`src/rtl/sram_bridge_pkg.sv`:
```
// Shared types and constants for the SRAM-style CPU to SDRAM bridge.
// FIFO entries carry up to MAX_ADDR_W address bits; bridge instances use ADDR_W <= MAX_ADDR_W.
package sram_bridge_pkg;

    typedef enum logic [2:0] {
        IDLE   = 3'd0,
        CPU_RD = 3'd1,
        CPU_WR = 3'd2,
        DL_WR  = 3'd3,
        WAIT   = 3'd4
    } state_t;

    localparam int MAX_ADDR_W = 32;

    typedef struct packed {
        logic [MAX_ADDR_W-1:0] addr;
        logic [7:0]            data;
    } fifo_entry_t;

    localparam logic [7:0] IDLE_DOUT = 8'h00;
    localparam logic [7:0] TMO_DOUT  = 8'hFF;

endpackage

```
`src/rtl/sram_bridge_fifo.sv`:
```
// Download FIFO: power-of-two depth ring buffer with a show-ahead head entry.
// A push while full is accepted only if a pop happens in the same cycle.
module sram_bridge_fifo
    import sram_bridge_pkg::*;
#(
    parameter int DEPTH = 4
) (
    input  logic                     clk_sys,
    input  logic                     reset,
    input  logic                     push,
    input  logic                     pop,
    input  fifo_entry_t              din,
    output fifo_entry_t              dout,
    output logic                     full,
    output logic                     empty,
    output logic [$clog2(DEPTH):0]   count
);

    localparam int PTR_W = $clog2(DEPTH);

    fifo_entry_t      mem [DEPTH];
    logic [PTR_W-1:0] wr_ptr_reg;
    logic [PTR_W-1:0] rd_ptr_reg;
    logic [PTR_W:0]   count_reg;
    logic             do_push;
    logic             do_pop;

    assign full    = (count_reg == (PTR_W + 1)'(DEPTH));
    assign empty   = (count_reg == '0);
    assign do_pop  = pop & ~empty;
    assign do_push = push & (~full | do_pop);

    always_ff @(posedge clk_sys) begin
        if (reset) begin
            wr_ptr_reg <= '0;
            rd_ptr_reg <= '0;
            count_reg  <= '0;
        end else begin
            if (do_push) wr_ptr_reg <= wr_ptr_reg + 1'b1;
            if (do_pop)  rd_ptr_reg <= rd_ptr_reg + 1'b1;
            case ({do_push, do_pop})
                2'b10:   count_reg <= count_reg + 1'b1;
                2'b01:   count_reg <= count_reg - 1'b1;
                default: count_reg <= count_reg;
            endcase
        end
    end

    always_ff @(posedge clk_sys) begin
        if (do_push) mem[wr_ptr_reg] <= din;
    end

    assign dout  = mem[rd_ptr_reg];
    assign count = count_reg;

endmodule

```
`src/rtl/sram_bridge.sv`:
```
// CPU SRAM-strobe and ROM-download bridge onto a single-request SDRAM port.
// Optional watchdog on the WAIT state: define SRAM_BRIDGE_TIMEOUT_EN.
module sram_bridge
    import sram_bridge_pkg::*;
#(
    parameter int ADDR_W   = 23,
    parameter int DL_DEPTH = 4,
    parameter int TMO_CYC  = 255
) (
    input  logic              clk_sys,
    input  logic              reset,
    input  logic [ADDR_W-1:0] cpu_addr,
    input  logic [7:0]        cpu_din,
    output logic [7:0]        cpu_dout,
    input  logic              cpu_n_cs,
    input  logic              cpu_n_oe,
    input  logic              cpu_n_we,
    output logic              cpu_rdy,
    input  logic              dl_active,
    input  logic              dl_wr,
    input  logic [ADDR_W-1:0] dl_addr,
    input  logic [7:0]        dl_data,
    output logic              dl_stall,
    output logic              dl_overflow,
    output logic [ADDR_W-1:0] ram_addr,
    output logic [7:0]        ram_din,
    input  logic [7:0]        ram_dout,
    output logic              ram_rd,
    output logic              ram_we,
    input  logic              ram_ready,
    output logic              ram_err
);

    localparam int CNT_W = $clog2(DL_DEPTH) + 1;

    logic              cs_rd, cs_wr, strobe, start_edge, dl_rise;
    logic              strobe_reg, dl_active_reg;
    logic              pend_rd_reg, pend_wr_reg;
    logic [ADDR_W-1:0] pend_addr_reg;
    logic [7:0]        pend_din_reg;
    logic              wait_rd_reg, wait_cpu_reg;
    logic [ADDR_W-1:0] ram_addr_reg;
    logic [7:0]        ram_din_reg, cpu_dout_reg;
    logic              overflow_reg;
    logic              cpu_busy, tmo_hit;
    state_t            state_reg, state_next;

    fifo_entry_t       fifo_din, fifo_head;
    logic              fifo_push, fifo_pop, fifo_full, fifo_empty;
    logic [CNT_W-1:0]  fifo_count;

    assign cs_rd  = ~cpu_n_cs & ~cpu_n_oe;
    assign cs_wr  = ~cpu_n_cs & ~cpu_n_we;
    assign strobe = cs_rd | cs_wr;
    // Only a fresh strobe starts an access, and never during a download.
    assign start_edge = strobe & ~strobe_reg & ~dl_active;
    assign dl_rise    = dl_active & ~dl_active_reg;

    assign fifo_din.addr = MAX_ADDR_W'(dl_addr);
    assign fifo_din.data = dl_data;
    assign fifo_push     = dl_wr;
    assign fifo_pop      = (state_reg == IDLE) && (state_next == DL_WR);

    sram_bridge_fifo #(.DEPTH(DL_DEPTH)) u_fifo (
        .clk_sys (clk_sys),
        .reset   (reset),
        .push    (fifo_push),
        .pop     (fifo_pop),
        .din     (fifo_din),
        .dout    (fifo_head),
        .full    (fifo_full),
        .empty   (fifo_empty),
        .count   (fifo_count)
    );

    generate
        if (ADDR_W < MAX_ADDR_W) begin : g_addr_pad
            logic unused_addr_hi;
            assign unused_addr_hi = ^fifo_head.addr[MAX_ADDR_W-1:ADDR_W];
        end
    endgenerate

    always_ff @(posedge clk_sys) begin
        if (reset) state_reg <= IDLE;
        else       state_reg <= state_next;
    end

    always_comb begin
        state_next = state_reg;
        case (state_reg)
            IDLE: begin
                if (!fifo_empty)                     state_next = DL_WR;
                else if (pend_wr_reg && !dl_active)  state_next = CPU_WR;
                else if (pend_rd_reg && !dl_active)  state_next = CPU_RD;
            end
            CPU_RD, CPU_WR, DL_WR: state_next = WAIT;
            WAIT:    if (ram_ready || tmo_hit) state_next = IDLE;
            default: state_next = IDLE;
        endcase
    end

    always_comb begin
        ram_rd   = (state_reg == CPU_RD);
        ram_we   = (state_reg == CPU_WR) || (state_reg == DL_WR);
        cpu_busy = pend_rd_reg || pend_wr_reg || (state_reg == CPU_RD) ||
                   (state_reg == CPU_WR) || ((state_reg == WAIT) && wait_cpu_reg);
        cpu_rdy  = dl_active || !cpu_busy;
    end

    always_ff @(posedge clk_sys) begin
        if (reset) begin
            strobe_reg    <= 1'b0;
            dl_active_reg <= 1'b0;
            pend_rd_reg   <= 1'b0;
            pend_wr_reg   <= 1'b0;
            pend_addr_reg <= '0;
            pend_din_reg  <= '0;
            wait_rd_reg   <= 1'b0;
            wait_cpu_reg  <= 1'b0;
            ram_addr_reg  <= '0;
            ram_din_reg   <= '0;
            cpu_dout_reg  <= IDLE_DOUT;
            overflow_reg  <= 1'b0;
        end else begin
            strobe_reg    <= strobe;
            dl_active_reg <= dl_active;
            if (state_reg == IDLE && (state_next == CPU_RD || state_next == CPU_WR)) begin
                pend_rd_reg <= 1'b0;
                pend_wr_reg <= 1'b0;
            end
            // A simultaneous read and write strobe is treated as a write.
            if (start_edge) begin
                pend_wr_reg   <= cs_wr;
                pend_rd_reg   <= ~cs_wr;
                pend_addr_reg <= cpu_addr;
                pend_din_reg  <= cpu_din;
            end
            if (dl_rise) begin
                pend_rd_reg <= 1'b0;
                pend_wr_reg <= 1'b0;
            end
            // Request address/data are latched once and held through WAIT.
            if (state_reg == IDLE && state_next != IDLE) begin
                wait_rd_reg  <= (state_next == CPU_RD);
                wait_cpu_reg <= (state_next != DL_WR);
                if (state_next == DL_WR) begin
                    ram_addr_reg <= fifo_head.addr[ADDR_W-1:0];
                    ram_din_reg  <= fifo_head.data;
                end else begin
                    ram_addr_reg <= pend_addr_reg;
                    ram_din_reg  <= pend_din_reg;
                end
            end
            if (state_reg == WAIT && wait_rd_reg) begin
                if (ram_ready)    cpu_dout_reg <= ram_dout;
                else if (tmo_hit) cpu_dout_reg <= TMO_DOUT;
            end
            if (dl_rise) overflow_reg <= 1'b0;
            if (dl_wr && fifo_full && !fifo_pop) overflow_reg <= 1'b1;
        end
    end

`ifdef SRAM_BRIDGE_TIMEOUT_EN
    localparam int TMO_W = $clog2(TMO_CYC + 1);
    logic [TMO_W-1:0] tmo_cnt_reg;
    logic             err_reg;

    always_ff @(posedge clk_sys) begin
        if (reset) begin
            tmo_cnt_reg <= '0;
            err_reg     <= 1'b0;
        end else begin
            tmo_cnt_reg <= (state_reg == WAIT) ? tmo_cnt_reg + 1'b1 : '0;
            if (tmo_hit) err_reg <= 1'b1;
        end
    end

    assign tmo_hit = (state_reg == WAIT) && !ram_ready &&
                     (tmo_cnt_reg == TMO_W'(TMO_CYC - 1));
    assign ram_err = err_reg;
`else
    localparam int TMO_CYC_UNUSED = TMO_CYC;
    assign tmo_hit = 1'b0;
    assign ram_err = 1'b0;
`endif

    assign cpu_dout    = cpu_dout_reg;
    assign ram_addr    = ram_addr_reg;
    assign ram_din     = ram_din_reg;
    assign dl_stall    = (fifo_count == CNT_W'(DL_DEPTH));
    assign dl_overflow = overflow_reg;

endmodule

```
`config.mk`:
```
export PLATFORM = ihp-sg13g2
export DESIGN_NAME = sram_bridge
export DESIGN_NICKNAME = d
export VERILOG_FILES = /design/src/rtl/sram_bridge_pkg.sv /design/src/rtl/sram_bridge_fifo.sv /design/src/rtl/sram_bridge.sv
export SDC_FILE = /design/constraint.sdc
export NUM_CORES = 1
export LEC_CHECK = 0
export BUFFER_PORTS_ARGS = -buffer_cell sg13g2_buf_2
export CAP_MARGIN = 20
export CORE_ASPECT_RATIO = 0.5
export CORE_MARGIN = 20
export CORE_UTILIZATION = 30
export CTS_CLUSTER_SIZE = 8
export DETAILED_ROUTE_END_ITERATION = 16
export GPL_ROUTABILITY_DRIVEN = 1
export PLACE_DENSITY = 0.46
export SLEW_MARGIN = 0
export SYNTH_ARGS = -nofsm -noshare
export SYNTH_HDL_FRONTEND = slang
export SYNTH_SLANG_ARGS = --single-unit
```
`constraint.sdc`:
```
create_clock -name clk_sys -period 2.36 [get_ports clk_sys]
set_clock_uncertainty 0.1 [all_clocks]
set_input_delay 0.472 -clock clk_sys [delete_from_list [all_inputs] [get_ports clk_sys]]
set_output_delay 0.472 -clock clk_sys [all_outputs]
set_load 0.005 [all_outputs]
```
==> results of run 1 <==
power groups by stage:
stage	Combinational, mW	Clock, mW	Sequential (mW)
4_1_cts	2.97	3.21	6.18
5_1_grt	3.25	3.35	6.23
3_3_place_gp	2.94	0	6.20
3_5_place_dp	2.95	0	6.21
2_1_floorplan	2.12	0	6.07
6_report	2.92	3.14	6.16
through the flow:
step	utilization [%]	area [sq um]	hold WS, ns	setup WS [ns]
6_report	37.7	22200	0.181	0.687
5_1_grt	37.7	22200	0.200	0.539
4_1_cts	37.7	22200	0.185	0.628
2_1_floorplan	-	19600	0.165	0.838
3_5_place_dp	35.2	20700	0.177	0.625
3_3_place_gp	35.2	20700	0.179	0.621
final timing paths:
path	end	slack, ns	depth (start not counted)
max reg2reg	u_fifo.mem[2][24]$_DFFE_PP_	0.69	6
min reg2reg	ram_din[4]$_SDFFE_PP0P_	0.18	2
min	ram_din[4]$_SDFFE_PP0P_	0.18	2
max	u_fifo.mem[2][24]$_DFFE_PP_	0.69	6
cells in the final DEF, fill, tap and decap left out, types with 4 or more instances in the layout:
| master | instances |
|---|---|
| o21ai_1 | 36 |
| nand2_1 | 83 |
| nor2_1 | 18 |
| buf_2 | 127 |
| inv_1 | 7 |
| nor3_1 | 32 |
| a21oi_1 | 81 |
| buf_16 | 33 |
| nand3_1 | 34 |
| and4_1 | 30 |
| nor3_2 | 4 |
| mux2_1 | 125 |
| dfrbpq_1 | 213 |
| or4_1 | 4 |
| buf_1 | 97 |
| mux4_1 | 31 |
| nor4_1 | 5 |
| tiehi | 213 |
worst max-delay path, stage by stage, from the launching register on:
cell,delay (ns)
dfrbpq_1,0.23
or3_1,0.23
and3_1,0.20
nor4_2,0.14
buf_8,0.13
buf_1,0.28
mux2_1,0.24
final cells by class:
type                       instances  area, sq um
timing repair buffer             225         1880
tie                              214         1550
inverter                           7         38.1
fill                            3681        36700
sequential                       213        10400
multi-input combinational        512         6820
clock buffer                      34         1520
kinds of logic after synthesis:
family / count (synthesis) / share of synthesized area [%]
AOI/OAI and AO/OA: 122 / 6.23
xor gates and xnor gates: 4 / 0.322
buffers and inverters: 86 / 4.23
DFF: 213 / 57.9
muxes: 156 / 19.1
other: 2 / 0.0805
and+or+nand+nor: 230 / 12.2
metal layers:
layer,GRT usage (%),up-vias
Metal1,-,3713
Metal2,14.5,2988
Metal3,9.08,23
Metal4,0,0
Metal5,0,-
==> key figures, run 1 <==
Power
  – Sequential Power Share: between 50% and 60%
  – Power per Cell Area: around 550 nW/um^2
  – Sw frac: 24.1%
  – Cell-internal power: 9.28 mW
  – Clock Power Share: 25.7%
  – P_leak: 2410 nW
  – Total Power: 12.2 mW
  – VDD IR-drop max: 0.00601 V
  – Psw: between 2 and 3 mW
  – Combinational share of power: 23.9%

Clocking
  – CTS buffer count: 32
  – Worst-Skew Late Latency: 0.25 ns
  – CTS Hold Buffers Added: 0
  – Root Driver: buf_16
  – CTS tree: done
  – Max clock buf depth: 3
  – Post-CTS sizing: 0
  – Postcts setup bufs: 0
  – Htree depth: 2
  – CTS Sinks: 213
  – Clock transition at the registers of the reported paths: 0.03 ns

Floorplanning
  – Num tapcells: 0
  – Die width: between 300 and 400 um
  – Cell Rows: between 40 and 50
  – Initial cell density of the core: 30.6%
  – # IOs: 123
  – Die height: 213 um
  – Die Area: approximately 83000 sq um
  – Core box area: 58900 sq um

Worst setup path
  – CP Class: reg2reg
  – Critical path required time: 2.39 ns
  – WP data arrival: approximately 1.7 ns
  – CP Capture Type: flop
  – Worst-path fanout max: 8
  – R2R Path Start: state_reg[1]$_SDFF_PP0_
  – Startpoint Class: flop
  – CP startpoint: state_reg[1]$_SDFF_PP0_

Placed design
  – Port Buf Inserts: 121
  – DP HPWL: between 20000 and 30000 um
  – Post-Place Cells: about 1200
  – Placer Congestion: 0.459

Logic synthesis
  – Yosys top cell by area: dfrbpq_1
  – Top post-synthesis cells by area: dfrbpq_1 (58%), mux2_1 (13%), mux4_1 (6.5%)
  – Seq/Total Area, Yosys: 57.9%
  – Post-synth top cells: dfrbpq_1 (213), mux2_1 (125), nand2_1 (83), a21oi_1 (81), buf_1 (53)
  – Synthesized area per cell: approximately 22 sq um
  – Synth warnings: 1
  – Synth unique cells: 34
  – Synth top area share: 57.9%
  – Post-synth top flop: dfrbpq_1
  – Count leader, synth: dfrbpq_1
  – Synth Cell Area: 18000 sq um
  – Synth Register Bits: 213
  – Synthesized instance count: between 800 and 900

Timing
  – Setup TNS: 0 ns
  – Period minus WS final: 1.67 ns
  – Worst-Margin Slew: 0.412 ns
  – Max Freq: 598 MHz
  – Final hold violation count: 0
  – Unrepaired setup endpoints after global routing: false
  – Pins over their slew limit: 0
  – Final period utilization: a little under three quarters
  – Slew margin rel.: 83.6%
  – Final-report setup violation count: 0
  – Max-fanout violation count: 0

Layout
  – Ratio of cells with drive above 1 in the final layout: 14.0%
  – Area Overhead vs Synth: 23.4%
  – # nets final: 1283
  – Diodes inserted: 0
  – Cell Count, Final, Fillers Out: 1205
  – Max reg flops: 124

Drt
  – Wire length on Metal3: ~15000 um
  – Wire length on Metal2: 20800 um
  – Detail Route Antenna Nets: 0
  – DR pass1 iterations: 4
  – Metal4 routed WL: 181 um
  – DR vias/cell: 5.58
  – Drt drc: 0
  – Starting DRT DRC Count: 226
  – Routed Wire Length: around 36000 um
  – Routed len/inst: 30.2 um
  – Routed vias: 6724
  – Top layer used by detailed routing: Metal4

GRT
  – All-Layer GR Usage: 5.76%
  – First-pass GRT wire length: between 50000 and 60000 um
  – Largest net degree at the start of global routing: 9
  – Vias in the first global route: 7465
  – Gr ovfl total: 0
  – Initial antenna violation count: 0

Flow run
  – Max-Cap Viols: 0

Run status
  – Status: finished clean

Hold path
  – Worst Hold Class: reg2reg
  – Hold Path Origin: ram_din[4]$_SDFFE_PP0P_
(Power assumes the default switching activity.)
==> inputs of run 2 (changes only) <==
- ABC_AREA: default -> 1
- clock period: 2.36 -> 1.55 ns (I/O delays scaled with it)
==> run 2 against run 1 <==
Effect of this change:
- sequential power rose by 66%
- non-clock buffer count grew 32
- via count is 16% higher
- cell area grew 0.81%
- flip-flop and latch count did not move
- synthesized cell count grew 32%
- routed wire length rose by 3.5%
- critical path depth increased by 5
- clock power grew 52%
- global-route usage is 0.19 points higher
- die area fell by 1.0%
- utilization grew 1.4 points
==> key figures, run 2 <==
Run status
  – Status: finished clean

Power
  – Combinational share of power: 21.7% (-2.2 points)
  – Clock Power Share: 25.0% (-0.7 points)
  – Psw: 4.79 mW (+63%)
  – VDD IR-drop max: 0.0274 V (+350%)
  – Sw frac: 25.1% (+0.96 points)
  – Cell-internal power: 14.3 mW (+54%)
  – P_leak: 2280 nW (-5.2%)
  – Sequential Power Share: 53.3% (+2.9 points)
  – Power per Cell Area: 852 nW/um^2 (+55%)

GRT
  – First-pass GRT wire length: 57300 um (+3.3%)
  – Largest net degree at the start of global routing: 9 (unchanged)
  – Initial antenna violation count: 0 (unchanged)
  – Vias in the first global route: 8308 (+11%)
  – All-Layer GR Usage: 5.95% (+0.19 points)
  – Gr ovfl total: 0 (unchanged)

Timing
  – Period minus WS final: 1.40 ns (-0.272 ns)
  – Final period utilization: 90.3% (+19 points)
  – Worst-Margin Slew: 0.274 ns (-0.138 ns)
  – Hold WS: 0.135 ns (-0.0461 ns)
  – Max Freq: 714 MHz (+19%)
  – Slew margin rel.: 89.1% (+5.5 points)
  – Final WS setup: 0.150 ns (-0.538 ns)
  – Final hold violation count: 0 (unchanged)
  – Final-report setup violation count: 0 (unchanged)
  – Pins over their slew limit: 0 (unchanged)
  – Setup TNS: 0 ns (unchanged)
  – Max-fanout violation count: 0 (unchanged)
  – Unrepaired setup endpoints after global routing: false

Placed design
  – Area after DPL: 20800 sq um (+0.59%)
  – Post-Place Cells: 1459 (+25%)
  – Placer Congestion: 0.483 (+5.2%)
  – DP HPWL: 30100 um (+6.2%)
  – Setup Slack @ Placement: 0.00457 ns (-0.621 ns)
  – Port Buf Inserts: 121 (unchanged)

Worst setup path
  – CP Class: reg2reg
  – Startpoint Class: flop
  – Critical path required time: 1.56 ns (-0.83 ns)
  – Bufs and invs on worst path: 4 (+2)
  – Slowest stage delay, CP: 0.20 ns (-0.08 ns)
  – CP delay by family, top: buffers and inverters
  – Worst-path fanout max: 7 (-1)
  – Slowest-stage cell, CP: dfrbpq_1
  – WP data arrival: 1.41 ns (-0.29 ns)
  – CP Capture Type: flop
  – CP cell instances: nor2_2, inv_4, nor2_2, nand3_1, buf_4, nand2_2, nand2_2, buf_4, buf_1, o21ai_1, a221oi_1

Drt
  – Wire length on Metal3: 17500 um (+14%)
  – Routed Wire Length: 37600 um (+3.5%)
  – Detail Route Antenna Nets: 0 (unchanged)
  – Drt drc: 0 (unchanged)
  – Starting DRT DRC Count: 269 (+19%)
  – DR vias/cell: 5.19 (-6.9%)
  – Wire length on Metal2: 20000 um (-4.0%)
  – Metal4 routed WL: 119 um (-34%)
  – DR pass1 iterations: 4 (unchanged)
  – Routed vias: 7773 (+16%)
  – Routed len/inst: 25.1 um (-17%)

Layout
  – # nets final: 1575 (+23%)
  – Ratio of cells with drive above 1 in the final layout: 15.7% (+1.7 points)
  – Area Overhead vs Synth: 25.9%
  – Filler cells: 3653 (-0.76%)
  – Cell Count, Final, Fillers Out: 1497 (+24%)
  – Diodes inserted: 0 (unchanged)
  – Fin area: 22400 sq um (+0.81%)
  – Commonest non-fill, non-tap cell in the layout: o21ai_1
  – Max reg flops: 124 (unchanged)
  – Most frequent cells in the layout: o21ai_1 (226), tiehi (213), dfrbpq_1 (212), nand2_1 (150), buf_2 (148)

Floorplanning
  – Core box area: 57200 sq um (-2.9%)
  – # IOs: 123 (unchanged)
  – Cell Rows: 44 (-2.2%)
  – Die height: 212 um (-0.49%)
  – Die width: 385 um (-0.54%)
  – Die Area: 81700 sq um (-1.0%)
  – Num tapcells: 0 (unchanged)
  – Initial cell density of the core: 31.1% (+0.54 points)

Clocking
  – Htree depth: 2 (unchanged)
  – Root Driver: buf_16
  – Worst-Skew Late Latency: 0.25 ns (about the same)
  – CTS tree: done
  – CTS Sinks: 213 (unchanged)
  – CTS buffer count: 32 (unchanged)
  – Clock transition at the registers of the reported paths: 0.02 ns (about the same)
  – CTS Hold Buffers Added: 0 (unchanged)
  – Max clock buf depth: 3 (unchanged)

Logic synthesis
  – Post-synth top flop: dfrbpq_1
  – Yosys top cell by area: dfrbpq_1
  – Synth Register Bits: 213 (unchanged)
  – Synth unique cells: 30 (-12%)
  – Synth warnings: 1 (unchanged)
  – Count leader, synth: o21ai_1
  – Synthesized area per cell: 16.6 sq um (-25%)
  – Synthesized instance count: 1071 (+32%)
  – Post-synth top cells: o21ai_1 (226), dfrbpq_1 (213), nand2_1 (151), a21oi_1 (139), inv_1 (136)
  – Synth top area share: 58.6% (+0.70 points)
  – Seq/Total Area, Yosys: 58.6% (+0.70 points)
  – Synth Cell Area: 17800 sq um (-1.2%)
  – Top post-synthesis cells by area: dfrbpq_1 (59%), o21ai_1 (12%), a21oi_1 (7.1%)

Flow run
  – Max-Cap Viols: 0 (unchanged)

Hold path
  – Worst Hold Class: in2reg
run 2: cell types whose count changed in the layout (fill, tap and decap cells not counted), moves of 21 or more:
cell and change:
a21oi_1 +58, a221oi_1 +24, and4_1 -30, buf_2 +21, inv_1 +128, mux2_1 -124
mux4_1 -31, nand2_1 +67, nand3_1 -23, nor2_1 +23, nor3_1 -22, o21ai_1 +190
run 2: final timing paths:
check	start	to	slack (ns)	cells after the start
max	u_fifo.count[0]$_SDFFE_PP0P_	ram_addr[14]$_SDFFE_PP0P_	0.15	11
min	dl_addr[4]	u_fifo.mem[3][12]$_DFFE_PP_	0.13	3
max reg2reg	u_fifo.count[0]$_SDFFE_PP0P_	ram_addr[14]$_SDFFE_PP0P_	0.15	11
min reg2reg	u_fifo.mem[2][14]$_DFFE_PP_	u_fifo.mem[2][14]$_DFFE_PP_	0.18	2
run 2: worst reg2reg max path: cells and delay by family, from the launching register on:
family / cells / stage delay (ns)
AO/OA/AOI/OAI: 2 / 0.20
AND/OR/NAND/NOR: 5 / 0.38
flip-flops: 1 / 0.20
buffers and inverters: 4 / 0.39
run 2: cell families after synthesis:
family | synth area share [%]
AOI/OAI and AO/OA | 21.3
and+or+nand+nor | 10.1
buffers and inverters | 9.77
DFF | 58.6
other | 0.0815
xor gates and xnor gates | 0.0815
muxes | 0.102
run 2: area by class of cell:
cell class	count	area, sq um	area share (%)
sequential	213	10400	46.5
multi-input combinational	636	5640	25.1
timing repair buffer	257	2460	11.0
tie	214	1550	6.93
clock buffer	34	1520	6.78
inverter	143	818	3.65
run 2: what timing repair did:
action                                  4_1_cts  5_1_grt
setup buffers                                 0        4
gates resized for setup                       0        8
endpoints found under the setup margin        0       51
run 2: power by group through the flow:
| stage | sequential [mW] | clock [mW] | combinational, mW |
|---|---|---|---|
| floorplan | 10.1 | 0 | 2.96 |
| global placement | 10.2 | 0 | 4.06 |
| detailed placement | 10.3 | 0 | 4.16 |
| CTS | 10.2 | 4.88 | 4.18 |
| global route | 10.3 | 5.08 | 4.73 |
| finish | 10.2 | 4.77 | 4.16 |
run 2: routing by layer:
layer	GRT usage [%]	vias up	share of wire, %
Metal1	-	4371	-
Metal2	13.8	3343	53
Metal3	10.4	55	47
Metal4	0	4	0.32
Metal5	0	-	0.032
run 2: metrics by stage:
step,total power [mW],utilization [%]
CTS,19.3,39.1
detailed placement,14.4,36.4
floorplan,13.0,-
global route,20.1,39.2
global placement,14.3,36.4
finish,19.1,39.2
==> inputs of run 3 (changes only) <==
- SETUP_SLACK_MARGIN: default -> 0.4
==> run 3 against run 2 <==
Effect of this change:
- routed wire length up 5.1%
- cell area up 13%
- final cell count up 4.8%
- critical path depth up 5
- via count up 5.4%
- highest routed layer is now Metal4
- utilization up 5.1 points
==> key figures, run 3 (synthesis gave the netlist of run 2 again) <==
Worst setup path
  – Critical path required time: 1.58 ns (+0.02 ns)
  – Slowest-stage cell, CP: dfrbpq_2
  – CP most frequent cell: buf_1
  – WP data arrival: 1.48 ns (+0.07 ns)
  – Bufs and invs on worst path: 13 (+9)
  – CP Class: reg2reg
  – CP delay by family, top: buffers and inverters
  – CP Capture Type: flop
  – CP cell instances: nor2_2, buf_1, buf_1, buf_1, buf_1, buf_1, buf_1, buf_1, buf_1, buf_1, buf_1, buf_1, buf_1, buf_2, a21oi_2, nor3_2
  – Worst-path fanout max: 3 (-4)
  – Startpoint Class: flop
  – Slowest stage delay, CP: 0.19 ns (about the same)

Timing
  – Pins over their slew limit: 0 (unchanged)
  – Unrepaired setup endpoints after global routing: true
  – Worst-Margin Slew: 0.291 ns (+0.0175 ns)
  – Final WS setup: 0.0936 ns (-0.0560 ns)
  – Period minus WS final: 1.46 ns (+0.0560 ns)
  – Hold WS: 0.141 ns (+0.00609 ns)
  – Slew margin rel.: 88.4% (-0.70 points)
  – Max Freq: 687 MHz (-3.8%)
  – Final-report setup violation count: 0 (unchanged)
  – Final hold violation count: 0 (unchanged)
  – Max-fanout violation count: 0 (unchanged)
  – Final period utilization: 94.0% (+3.6 points)
  – Setup TNS: 0 ns (unchanged)

Floorplanning
  – Die Area: 81700 sq um (unchanged)
  – Core box area: 57200 sq um (unchanged)
  – Die width: 385 um (unchanged)
  – Initial cell density of the core: 31.1% (unchanged)
  – Num tapcells: 0 (unchanged)
  – Die height: 212 um (unchanged)
  – Cell Rows: 44 (unchanged)
  – # IOs: 123 (unchanged)

Drt
  – DR vias/cell: 5.22 (+0.53%)
  – Wire length on Metal2: 21400 um (+7.4%)
  – Drt drc: 0 (unchanged)
  – Detail Route Antenna Nets: 0 (unchanged)
  – Metal4 routed WL: 324 um (+170%)
  – Routed len/inst: 25.2 um (+0.25%)
  – Wire length on Metal3: 17800 um (+1.3%)
  – DR pass1 iterations: 4 (unchanged)
  – Top layer used by detailed routing: Metal4
  – Starting DRT DRC Count: 340 (+26%)
  – Routed vias: 8190 (+5.4%)
  – Routed Wire Length: 39500 um (+5.1%)

Clocking
  – CTS buffer count: 32 (unchanged)
  – Clock transition at the registers of the reported paths: 0.03 ns (about the same)
  – CTS Sinks: 213 (unchanged)
  – CTS tree: done
  – CTS Hold Buffers Added: 0 (unchanged)
  – Max clock buf depth: 3 (unchanged)
  – Htree depth: 2 (unchanged)
  – Worst-Skew Late Latency: 0.25 ns (about the same)
  – Root Driver: buf_16

GRT
  – Largest net degree at the start of global routing: 9 (unchanged)
  – Initial antenna violation count: 0 (unchanged)
  – Vias in the first global route: 8620 (+3.8%)
  – All-Layer GR Usage: 6.20% (+0.25 points)
  – Gr ovfl total: 0 (unchanged)
  – First-pass GRT wire length: 59700 um (+4.1%)

Placed design
  – DP HPWL: 29800 um (-1.1%)
  – Setup Slack @ Placement: -0.0408 ns (-0.0454 ns)
  – Post-Place Cells: 1455 (-0.27%)
  – Placer Congestion: 0.485 (+0.44%)
  – Port Buf Inserts: 121 (unchanged)

Layout
  – Area Overhead vs Synth: 42.4%
  – Diodes inserted: 0 (unchanged)
  – Cell Count, Final, Fillers Out: 1569 (+4.8%)
  – Max reg flops: 124 (unchanged)
  – Ratio of cells with drive above 1 in the final layout: 25.7% (+10 points)
  – Commonest non-fill, non-tap cell in the layout: o21ai_1
  – Final Util: 44.3% (+5.1 points)
  – # nets final: 1647 (+4.6%)
  – Most frequent cells in the layout: o21ai_1 (226), tiehi (213), dfrbpq_1 (207), buf_2 (144), inv_1 (131)

Power
  – P_leak: 2180 nW (-4.8%)
  – Power per Cell Area: 834 nW/um^2 (-2.1%)
  – VDD IR-drop max: 0.0138 V (-50%)

Hold path
  – Worst Hold Class: in2reg

Run status
  – Status: finished clean

Flow run
  – Max-Cap Viols: 0 (unchanged)
-- run 3: cell type report --
type / count / area [sq um]
Clock buffer: 34 / 1520
Fill cell: 3470 / 31900
Inverter: 143 / 860
Multi-Input combinational cell: 636 / 6100
Sequential cell: 213 / 10400
Tie cell: 214 / 1550
Timing Repair Buffer: 329 / 4900
-- run 3: worst paths after layout --
| check | start | to | slack [ns] | depth (start not counted) |
|---|---|---|---|---|
| max | state_reg[0]$_SDFF_PP0_ | state_reg[2]$_SDFF_PP0_ | 0.09 | 16 |
| min | dl_addr[4] | u_fifo.mem[3][12]$_DFFE_PP_ | 0.14 | 3 |
| max reg2reg | state_reg[0]$_SDFF_PP0_ | state_reg[2]$_SDFF_PP0_ | 0.09 | 16 |
| min reg2reg | u_fifo.mem[1][11]$_DFFE_PP_ | u_fifo.mem[1][11]$_DFFE_PP_ | 0.18 | 2 |
-- run 3: what timing repair did --
item                       CTS  global route
gates resized for setup    200           106
pin swaps                   36            37
setup buffers               61            19
hold endpoints to repair     0             0
setup endpoints to repair  181           181
-- run 3: power breakdown --
part           switching, mW  total [mW]  internal [mW]
sequential             0.629        10.3           9.65
clock                   1.64        4.78           3.14
combinational           3.07        6.11           3.04
-- run 3: layer usage --
metal,GRT usage [%],up-vias
Metal5,0,-
Metal4,0.0104,0
Metal3,10.6,91
Metal2,14.6,3581
Metal1,-,4518
-- run 3: metrics by stage --
step                      total power [mW]  cell area [sq um]
final                                 21.2              25400
after global placement                14.4              20800
after floorplan                       13.1              19400
after detailed placement              14.5              20800
after CTS                             20.8              24400
after global routing                  22.2              25400
-- run 3: tightest hold or removal path: cells and delay by family --
family                 cells  cell delay, ns
AOI/OAI and AO/OA          1            0.04
and+or+nand+nor            1            0.03
buffers and inverters      1            0.07
